<file path="config.mk">
export PLATFORM = ihp-sg13g2
export DESIGN_NAME = wb_sram_bridge
export DESIGN_NICKNAME = d
export VERILOG_FILES = /design/src/rtl/wb_sram_bridge_pkg.sv /design/src/rtl/sram_read_mux.sv /design/src/rtl/wb_sram_bridge.sv
export SDC_FILE = /design/constraint.sdc
export NUM_CORES = 1
export LEC_CHECK = 0
export ABC_AREA = 1
export BUFFER_PORTS_ARGS = -buffer_cell sg13g2_buf_2
export CAP_MARGIN = 20
export CORE_ASPECT_RATIO = 1.5
export CORE_UTILIZATION = 52
export DETAILED_ROUTE_END_ITERATION = 16
export PLACE_DENSITY = 0.9
export SLEW_MARGIN = 15
export SYNTH_ARGS = -nofsm -noshare
export SYNTH_HDL_FRONTEND = slang
export SYNTH_SLANG_ARGS = --single-unit
export TNS_END_PERCENT = 30
</file>
<file path="constraint.sdc">
create_clock -name wb_clk_i -period 2.05 [get_ports wb_clk_i]
set_input_delay 0.205 -clock wb_clk_i [delete_from_list [all_inputs] [get_ports wb_clk_i]]
set_output_delay 0.205 -clock wb_clk_i [all_outputs]
set_load 0.03 [all_outputs]
</file>
<file path="src/rtl/wb_sram_bridge_pkg.sv">
// Shared types and constants for the Wishbone-to-SRAM bridge.
package wb_sram_bridge_pkg;

    // Default geometry: two banks of 512 x 32-bit words.
    localparam int ROW_W     = 9;
    localparam int NUM_BANKS = 2;
    localparam int BANK_BIT  = ROW_W;

    // Lowest byte-address bit that takes part in the window compare.
    // The window spans NUM_BANKS * 2^ROW_W words = 4 KiB.
    localparam int WIN_LSB   = BANK_BIT + 3;

    // Wishbone side sequencer states.
    typedef enum logic [1:0] {
        ST_IDLE = 2'd0,
        ST_REQ  = 2'd1,
        ST_WAIT = 2'd2,
        ST_ACK  = 2'd3
    } wb_state_e;

    // True when adr falls in the same aligned window as base.
    function automatic logic win_hit(input logic [31:0] adr,
                                     input logic [31:0] base,
                                     input int          lsb);
        return (adr >> lsb) == (base >> lsb);
    endfunction

endpackage

</file>
<file path="src/rtl/sram_read_mux.sv">
// NUM_BANKS-way selector for SRAM read data; one copy per consumer.
module sram_read_mux
    import wb_sram_bridge_pkg::*;
#(
    parameter int NUM_BANKS = wb_sram_bridge_pkg::NUM_BANKS,
    parameter int DW        = 32,
    localparam int SEL_W    = (NUM_BANKS > 1) ? $clog2(NUM_BANKS) : 1
) (
    input  logic [NUM_BANKS-1:0][DW-1:0] dout,
    input  logic [SEL_W-1:0]             sel,
    output logic [DW-1:0]                q
);

    // Pure combinational bank select.
    assign q = dout[sel];

endmodule

</file>
<file path="src/rtl/wb_sram_bridge.sv">
// Wishbone classic responder onto two shared SRAM banks. The core's native
// port always wins the command bus; Wishbone requests stall in REQ until
// the core goes quiet.
module wb_sram_bridge #(
    parameter logic [31:0] BASE_ADDR = 32'h3000_0000,
    parameter int          ROW_W     = wb_sram_bridge_pkg::ROW_W,
    parameter int          NUM_BANKS = wb_sram_bridge_pkg::NUM_BANKS,
    localparam int         BANK_W    = (NUM_BANKS > 1) ? $clog2(NUM_BANKS) : 1,
    localparam int         AW        = ROW_W + BANK_W
) (
    input  logic                 wb_clk_i,
    input  logic                 wb_rst_i,
    // Wishbone slave
    input  logic                 wbs_cyc_i,
    input  logic                 wbs_stb_i,
    input  logic                 wbs_we_i,
    input  logic [3:0]           wbs_sel_i,
    input  logic [31:0]          wbs_adr_i,
    input  logic [31:0]          wbs_dat_i,
    output logic                 wbs_ack_o,
    output logic [31:0]          wbs_dat_o,
    // Core native port
    input  logic [AW-1:0]        core_addr,
    input  logic                 core_ce,
    input  logic                 core_we,
    input  logic [3:0]           core_wm,
    input  logic [31:0]          core_wdata,
    output logic [31:0]          core_rdata,
    // Shared SRAM command bus (port 0 of each bank)
    output logic [NUM_BANKS-1:0] sram_csb,
    output logic                 sram_web,
    output logic [3:0]           sram_wmask,
    output logic [ROW_W-1:0]     sram_addr,
    output logic [31:0]          sram_din,
    input  logic [31:0]          sram_dout0,
    input  logic [31:0]          sram_dout1
);

    import wb_sram_bridge_pkg::*;

    // Byte address bits: [1:0] byte lane, [ROW_W+1:2] row, then bank.
    localparam int WIN_LSB_L = AW + 2;

    wb_state_e             state;
    logic [ROW_W-1:0]      req_row;
    logic [BANK_W-1:0]     req_bank;
    logic                  req_we;
    logic [3:0]            req_sel;
    logic [31:0]           req_dat;
    logic [BANK_W-1:0]     core_bank_q;

    logic [NUM_BANKS-1:0][31:0] dout_all;
    logic [31:0]           core_mux_q;
    logic [31:0]           wb_mux_q;

    logic                  core_act;
    logic                  wb_issue;
    logic                  wb_hit;
    logic                  unused_adr_lsb;

    assign dout_all       = {sram_dout1, sram_dout0};
    assign core_act       = ~core_ce;
    // Wishbone owns the bus only when the core is idle and the master is
    // still in its cycle; a dropped cyc in REQ must never reach the SRAM.
    assign wb_issue       = (state == ST_REQ) && wbs_cyc_i && core_ce;
    assign wb_hit         = wbs_cyc_i && wbs_stb_i &&
                            win_hit(wbs_adr_i, BASE_ADDR, WIN_LSB_L);
    assign unused_adr_lsb = ^wbs_adr_i[1:0];

    // Read data for the core follows the bank it addressed last cycle.
    sram_read_mux #(.NUM_BANKS(NUM_BANKS), .DW(32)) u_core_mux (
        .dout (dout_all),
        .sel  (core_bank_q),
        .q    (core_mux_q)
    );

    // Read data for Wishbone follows the registered request bank.
    sram_read_mux #(.NUM_BANKS(NUM_BANKS), .DW(32)) u_wb_mux (
        .dout (dout_all),
        .sel  (req_bank),
        .q    (wb_mux_q)
    );

    assign core_rdata = core_mux_q;

    // Command bus arbitration: core first, then a pending Wishbone access.
    always_comb begin
        sram_csb   = '1;
        sram_web   = 1'b0;
        sram_wmask = 4'b0000;
        sram_addr  = '0;
        sram_din   = '0;
        if (core_act) begin
            sram_csb[core_addr[AW-1 -: BANK_W]] = 1'b0;
            sram_web   = core_we;
            sram_wmask = core_wm;
            sram_addr  = core_addr[ROW_W-1:0];
            sram_din   = core_wdata;
        end else if (wb_issue) begin
            sram_csb[req_bank] = 1'b0;
            sram_web   = ~req_we;
            sram_wmask = req_we ? req_sel : 4'b0000;
            sram_addr  = req_row;
            sram_din   = req_dat;
        end
    end

    // Remember which bank the core read so the next cycle's data is steered.
    always_ff @(posedge wb_clk_i) begin
        if (wb_rst_i)
            core_bank_q <= '0;
        else if (core_act)
            core_bank_q <= core_addr[AW-1 -: BANK_W];
    end

    // Wishbone sequencer: latch request, wait for the bus, capture, ack.
    always_ff @(posedge wb_clk_i) begin
        if (wb_rst_i) begin
            state     <= ST_IDLE;
            wbs_ack_o <= 1'b0;
            wbs_dat_o <= '0;
            req_row   <= '0;
            req_bank  <= '0;
            req_we    <= 1'b0;
            req_sel   <= 4'b0000;
            req_dat   <= '0;
        end else begin
            wbs_ack_o <= 1'b0;
            case (state)
                ST_IDLE: begin
                    if (wb_hit) begin
                        req_row  <= wbs_adr_i[ROW_W+1:2];
                        req_bank <= wbs_adr_i[ROW_W+2 +: BANK_W];
                        req_we   <= wbs_we_i;
                        req_sel  <= wbs_sel_i;
                        req_dat  <= wbs_dat_i;
                        state    <= ST_REQ;
                    end
                end
                ST_REQ: begin
                    if (!wbs_cyc_i)
                        state <= ST_IDLE;
                    else if (core_ce)
                        state <= req_we ? ST_ACK : ST_WAIT;
                end
                ST_WAIT: begin
                    wbs_dat_o <= wb_mux_q;
                    state     <= ST_ACK;
                end
                ST_ACK: begin
                    // A master that already left the cycle gets no ack.
                    wbs_ack_o <= wbs_cyc_i;
                    state     <= ST_IDLE;
                end
                default: state <= ST_IDLE;
            endcase
        end
    end

endmodule

</file>
Yosys cells after proc, flatten, opt, wreduce, memory -nomap -nowiden:

Index checks and enable logic that the tools add are counted.

* register bits after elaboration: 83
* input bits: 185
* output and inout bits: 113
* logic and storage cells: 58

* $lt $le $gt $ge: 5
* equality and inequality tests: 6
* muxes and demuxes: 24
* bitwise logic cells: 4
* reduce and logical (&&, ||, !) cells: 10

Operators with widths (number)
* $mux W32: 6
* $eq A20 B18 Y1 const B: 1
* $mux W9: 2
* $mux W4: 3
* $mux W2: 5
* $pmux W2 S4: 1
* $logic_and A1 B1 Y1: 6
* $lt A1 B2 Y1 const B: 3
* $mux W1: 5
* $eq A2 B2 Y1 const B: 2
* $not A2 Y2: 2
* $reduce_and A2 Y1: 2
* $ne A3 B3 Y1 const B: 1
* $demux W1 S1: 2
* $eq A2 B1 Y1 const B: 1
* $ge A1 B1 Y1 const B: 2
* $logic_not A2 Y1: 1
* $ne A2 B2 Y1 const B: 1
* $not A1 Y1: 2
* $reduce_or A2 Y1: 1

Longest topological paths before layout:

Gate-level depths: netlist of run 1.

* depth in word-level cells: 7
* gate-level depth with buffers: 11
* depth with buffers taken out: 9

Modules after synthesis:

From an unflattened synthesis of run 1, not the netlist that was laid out.

* cells, all modules: 851
* area, all modules: 11154.9 µm²

Modules (own cells, without submodules)
* wb_sram_bridge: instances 1, cells each 643, area an instance 8752.6 µm², sequential area each 4066.1 µm²
* sram_read_mux: instances 2, cells each 104, area an instance 1201.1 µm², sequential area each 0.0 µm²

Least setup slack after synthesis of run 1:

OpenSTA, ideal clock, no wires.

* path type: register to output
* start: register state[0]
* end: output sram_din[11]
* arrival time: 0.843 ns
* data required time: 1.845 ns
* slack: 1.002 ns
* cell stages (with the launch flop): 9
* path buffers: 2
* path through: dfrbpq_1 inv_1 nor3_2 inv_1 nor2_2 buf_8 buf_8 nand2_1 o21ai_1

* word-level cells in the longest chain between the ends: 5

Ends and longest elaborated chain
* start, declared: RTL line wb_sram_bridge.sv:44 `wb_state_e state;`
* start signal, assigned: RTL line wb_sram_bridge.sv:144 `state <= req_we ? ST_ACK : ST_WAIT;`
* $eq A2 B1 Y1: RTL line wb_sram_bridge.sv:65 `assign wb_issue = (state == ST_REQ) && wbs_cyc_i && core_ce;`
* $logic_and A1 B1 Y1 (2 in series): RTL line wb_sram_bridge.sv:65
* $mux W32: RTL line wb_sram_bridge.sv:99 `end else if (wb_issue) begin`
* $mux W32: RTL line wb_sram_bridge.sv:93 `if (core_act) begin`
* end, declared: RTL line wb_sram_bridge.sv:34 `output logic [31:0] sram_din,`

Every way passes these cells.

Worst setup path after layout of run 1:

* start: register state[0]
* end: output sram_wmask[0]

* word-level cells in the longest chain between the ends: 5

Ends and longest elaborated chain
* $eq A2 B1 Y1: RTL line wb_sram_bridge.sv:65
* $logic_and A1 B1 Y1 (2 in series): RTL line wb_sram_bridge.sv:65
* $mux W4: RTL line wb_sram_bridge.sv:99
* $mux W4: RTL line wb_sram_bridge.sv:93
* end, declared: RTL line wb_sram_bridge.sv:32 `output logic [3:0] sram_wmask,`

Every way passes these cells.

==> results of run 1 <==
-- worst max path at each step --
stage | start | end | slack [ps] | cells after the start
finish | state[0] | sram_wmask[0] | 290 | 9
global route | state[0] | sram_wmask[0] | 130 | 9
CTS | state[0] | sram_wmask[0] | 270 | 9
detailed placement | wbs_cyc_i | req_dat[0] | 560 | 10
global placement | wbs_cyc_i | sram_wmask[0] | 590 | 10
floorplan | state[0] | sram_din[11] | 1000 | 8
-- where the power goes --
part | internal [mW] | switching (mW) | total, mW
logic | 0.211 | 0.271 | 0.481
clock network | 1.19 | 0.534 | 1.72
registers | 2.20 | 0.00193 | 2.20
-- metrics by stage --
stage / setup slack [ps] / utilization (%) / area [sq um] / hold WS [ps] / instances
finish: 287 / 74.4 / 13800 / 80.1 / 1151
global route: 131 / 74.4 / 13800 / 71.5 / 1151
CTS: 269 / 74.4 / 13800 / 67.3 / 1151
detailed placement: 558 / 69.9 / 13000 / 298 / 1121
global placement: 587 / 69.9 / 13000 / 295 / 1121
floorplan: 1000 / - / 10400 / 286 / 804
-- layer usage --
layer,up-vias,share of wire [%],wire length (microns),global-route usage (%)
Metal5,-,0,0,0
Metal2,2669,55,14800,31.8
Metal1,3109,-,-,-
Metal3,136,42,11300,17.4
Metal4,0,2.4,647,0.0455
-- cell families (layout without fill, tap and decap cells) --
family | count (synthesis) | in the layout | share of synthesized area [%]
AND/OR/NAND/NOR | 302 | 302 | 26.3
flip-flops | 83 | 83 | 41.5
AO/OA/AOI/OAI | 146 | 146 | 13.6
multiplexers | 32 | 32 | 5.93
buffers and inverters | 158 | 505 | 12.6
other | 1 | 83 | 0.0742
-- worst max-delay path, stage by stage, from the launching register on --
cell	delay (ps)
dfrbpq_1	210
inv_1	70
nor3_2	100
inv_1	80
nor2_2	180
buf_2	190
buf_1	150
nand3_1	100
o21ai_1	50
buf_2	140
-- cells in the mapped netlist, drive strengths merged --
cell | n | share of area, %
a21oi | 66 | 6.1
a22oi | 1 | 0.11
buf | 52 | 6.6
dfrbpq | 83 | 42
inv | 106 | 6.0
mux2 | 32 | 5.9
nand2 | 129 | 9.6
nand3 | 52 | 4.8
nor2 | 114 | 11
nor2b | 3 | 0.39
nor3 | 3 | 0.35
nor4 | 1 | 0.11
o21ai | 79 | 7.3
tiehi | 1 | 0.074
-- flip-flops by register name, indices dropped and copies added, names as in the netlist --
register     flops
req_dat         32
wbs_dat_o       32
req_row          9
req_sel          4
state            2
core_bank_q      1
req_bank         1
req_we           1
wbs_ack_o        1
-- area by class of cell --
cell class | instances | area [sq um]
tie | 83 | 602
clock buffer | 17 | 749
fill | 878 | 4750
sequential | 83 | 4070
timing repair buffer | 369 | 3220
inverter | 106 | 584
multi-input combinational | 480 | 4480
clock inverter | 13 | 70.8
==> impl_metrics.toml, run 1 <==
[pwr]
power_mw = 4.40
cellPowerDensity_nw_per_um2 = 319
ir_drop_uv = 5490
leakagePower_nw = 387

[clocking]
cts_root_buf = "buf_8"
cts_tree = "built"
cts.htree.levels = 4
cts_buffer_depth = 2
cts_buffers = 17
hold_buffers = 0
clock_latency_ps = 290
clock-sinks = 83
cts_resized = 0
cts_setup_buffers = 0
clk_pin_slew_worst_paths_ps = 30

[cells_and_area]
area_growth_pct = 40.7
insertedDiodeCount = 0
layout_commonest_cell = "buf_2"
final_net_count = 1325
final_layout_size_suffix_gt1_share_pct = 34.3
final_cell_mix = "300 x buf_2, 129 x nand2_1, 115 x inv_1"

[critical_path]
worstSetupEndpointType = "primary output"
cp.required_ps = 1850
r2r_cells = 8
criticalPathCategory = "reg -> out"
path_max_fanout = 8
start_kind = "flop"
timing.rr.end = "wbs_dat_o[18]"
arrival_ps = 1560
timing.rr.start = "state[1]"
reg2reg_slack_ps = 790

[grt]
grtUsageTotal_pct = 11.9
grt_pass1_wl_mm = 40.5
grt_pass1_vias = 5887
grt-ovfl-total = 0
grt_max_degree = 17
antenna_found_initial = 0

[synth]
synth_cell_types = 21
ys_warn_count = 1
syn_inst = 722
ys_seq_area_share_pct = 41.5
ys_ff_latch = 83
syn-cell-area_sq_um = 9790
avgSynthCellArea_sq_um = 13.6

[status]
status = "complete, but fails checks"
violations = "fanout limit"

[sta]
slew_headroom_pct = 90.0
max_freq_mhz = 567
grt_setup_unrepaired = "no"
tns_ps = 0
hold_viol_final = 0
fin_crit_sh_pct = 86.0
period_needed_ps = 1760
fanout_violations = 1
setup_viol_count_final = 0
clock-skew-final_ps = 2.45
drv_slew = 0
worst_slew_pin_slew_ps = 250

[die]
die_area_sq_um = 29800
nWellTaps = 0
start_util_pct = 52.8
die_h_microns = 203
die_w_microns = 147
core-area_sq_um = 18500
rows = 44
io_pins = 298

[min_path]
hold_depth = 2
min_to = "state[0]"
holdCritStartpoint = "wb_rst_i"
hold_class = "in -> reg"

[placement]
portBuffers = 295
place.gp.congestion = 0.596
dp_hpwl_mm = 22.3

[routing]
drt_iter0_markers = 298
final_antenna_net_count = 0
vias = 5914
drc = 0
drt_first_pass_iters = 4
routed_wl_mm = 26.7
wl_per_cell_microns = 23.2
vias_per_cell = 5.14

[flow_run]
drv_cap = 0
(Power assumes the default switching activity.)
==> run 2: changes to the inputs <==
- SETUP_SLACK_MARGIN: unset -> 0.4
==> run 2 against run 1 <==
Against the previous run: the run still ends with fanout limit unresolved; clock-buffer cell count did not move; design area rose by 0.59%; routed wire length rose by 2.0%; fmax rose by 14%; via count rose by 1.5%.
==> impl_metrics.toml, run 2 (synthesis gave the netlist of run 1 again) <==
[cells_and_area]
nFillCells = 877
final_net_count = 1331
final_core_util_pct = 74.8
largestRegisters = "req_dat (32), wbs_dat_o (32), req_row (9)"
layout_commonest_cell = "buf_2"
final_layout_size_suffix_gt1_share_pct = 34.9
final_cell_mix = "304 x buf_2, 129 x nand2_1, 114 x inv_1"
insertedDiodeCount = 0
area_growth_pct = 41.6

[sta]
worst_slew_pin_slew_ps = 250
fin_crit_sh_pct = 75.4
grt_setup_unrepaired = "yes"
period_needed_ps = 1550
fanout_violations = 1
tns_ps = 0
slew_headroom_pct = 90.0
holdWs_ps = 82.9
setup_viol_count_final = 0
clock-skew-final_ps = 2.00
timing.final.ws_setup_ps = 503
drv_slew = 0
max_freq_mhz = 647
hold_viol_final = 0

[clocking]
clk_pin_slew_worst_paths_ps = 30
cts_tree = "built"
clock_latency_ps = 290
cts_buffers = 17
cts.htree.levels = 4
hold_buffers = 0
clock-sinks = 83
cts_buffer_depth = 2
cts_root_buf = "buf_8"

[critical_path]
start_kind = "flop"
cp_slowest_stage_delay_ps = 220
path_delay_family = "buffers and inverters"
crit_path_frequent_cell = "buf_2"
arrival_ps = 1340
worstSetupEndpointType = "primary output"
path_cells = "inv_1 > nor3_2 > inv_2 > nor2_2 > buf_4 > buf_2 > nand3_1 > o21ai_1 > buf_2"
crit_buf_inv = 5
path_max_fanout = 8
cp.required_ps = 1850
crit_path_top_delay_cell = "dfrbpq_1"
criticalPathCategory = "reg -> out"

[pwr]
p_comb_share_pct = 11.0
cellPowerDensity_nw_per_um2 = 318
switching_share_pct = 18.5
power_mw = 4.41
power_switching_mw = 0.814
pwr-share-clk_pct = 39.1
ir_drop_uv = 11300
leakagePower_nw = 382
p_int_mw = 3.59
pwr-share-seq_pct = 49.9

[status]
violations = "fanout limit"
status = "complete, but fails checks"

[die]
rows = 44
die_w_microns = 147
nWellTaps = 0
start_util_pct = 52.8
die_h_microns = 203
io_pins = 298
die_area_sq_um = 29800
core-area_sq_um = 18500

[flow_run]
drv_cap = 0

[grt]
antenna_found_initial = 0
grt_pass1_vias = 5916
grt-ovfl-total = 0
grtUsageTotal_pct = 12.1
grt_pass1_wl_mm = 41.0
grt_max_degree = 17

[placement]
dp_hpwl_mm = 22.3
portBuffers = 295
place.gp.congestion = 0.596
place_ws_ps = 558

[min_path]
hold_class = "in -> reg"

[routing]
vias_per_cell = 5.19
drc = 0
drt_iter0_markers = 377
routed_wl_mm = 27.3
drt_first_pass_iters = 4
wl_per_cell_microns = 23.6
final_antenna_net_count = 0
vias = 6002
## run 2: changes by cell type in the layout (fill, tap and decap cells not counted)
cell / previous run / this run
buf_1: 69 / 67
inv_1: 115 / 114
buf_2: 300 / 304
buf_4: 0 / 4
inv_2: 4 / 5
## run 2: metrics by stage
step           cell area (sq um)  std cells
3_3_place_gp               13000       1121
3_5_place_dp               13000       1121
4_1_cts                    13800       1155
6_report                   13900       1157
2_1_floorplan              10400        804
5_1_grt                    13900       1157
## run 2: layout make-up
class                      instances  area [sq um]  area share [%]
timing repair buffer             375          3300            23.8
multi-input combinational        480          4480            32.3
sequential                        83          4070            29.3
inverter                         106           586            4.23
tie                               83           602            4.35
clock inverter                    13          70.8           0.511
clock buffer                      17           749            5.41
## run 2: layer usage
metal	vias to the layer above	part of all wire [%]	global-route usage [%]	wire length [microns]
Metal3	156	42	17.6	11400
Metal5	-	0	0	0
Metal1	3126	-	-	-
Metal4	0	3.1	0.0455	840
Metal2	2720	55	32.4	15000
## run 2: timing repair
item / in CTS / in global routing
setup buffers: 4 / 2
pin swaps: 1 / 1
gates resized for setup: 1 / 11
setup endpoints to repair: 19 / 40
## run 2: path summary, 6_finish.rpt
path              startpoint             to  slack (ps)  cells after the start
setup reg to reg    state[1]  wbs_dat_o[18]         780                      8
hold reg to reg   req_row[8]     req_row[8]         310                      2
hold / removal      wb_rst_i       state[0]          80                      2
setup / recovery    state[0]  sram_wmask[0]         500                      9
## run 2: power by group through the flow
stage / sequential, mW / combinational [mW] / clock [mW]
floorplan: 2.22 / 0.242 / 0
global placement: 2.22 / 0.465 / 0
detailed placement: 2.22 / 0.474 / 0
CTS: 2.20 / 0.478 / 1.74
global route: 2.20 / 0.518 / 1.80
finish: 2.20 / 0.483 / 1.73
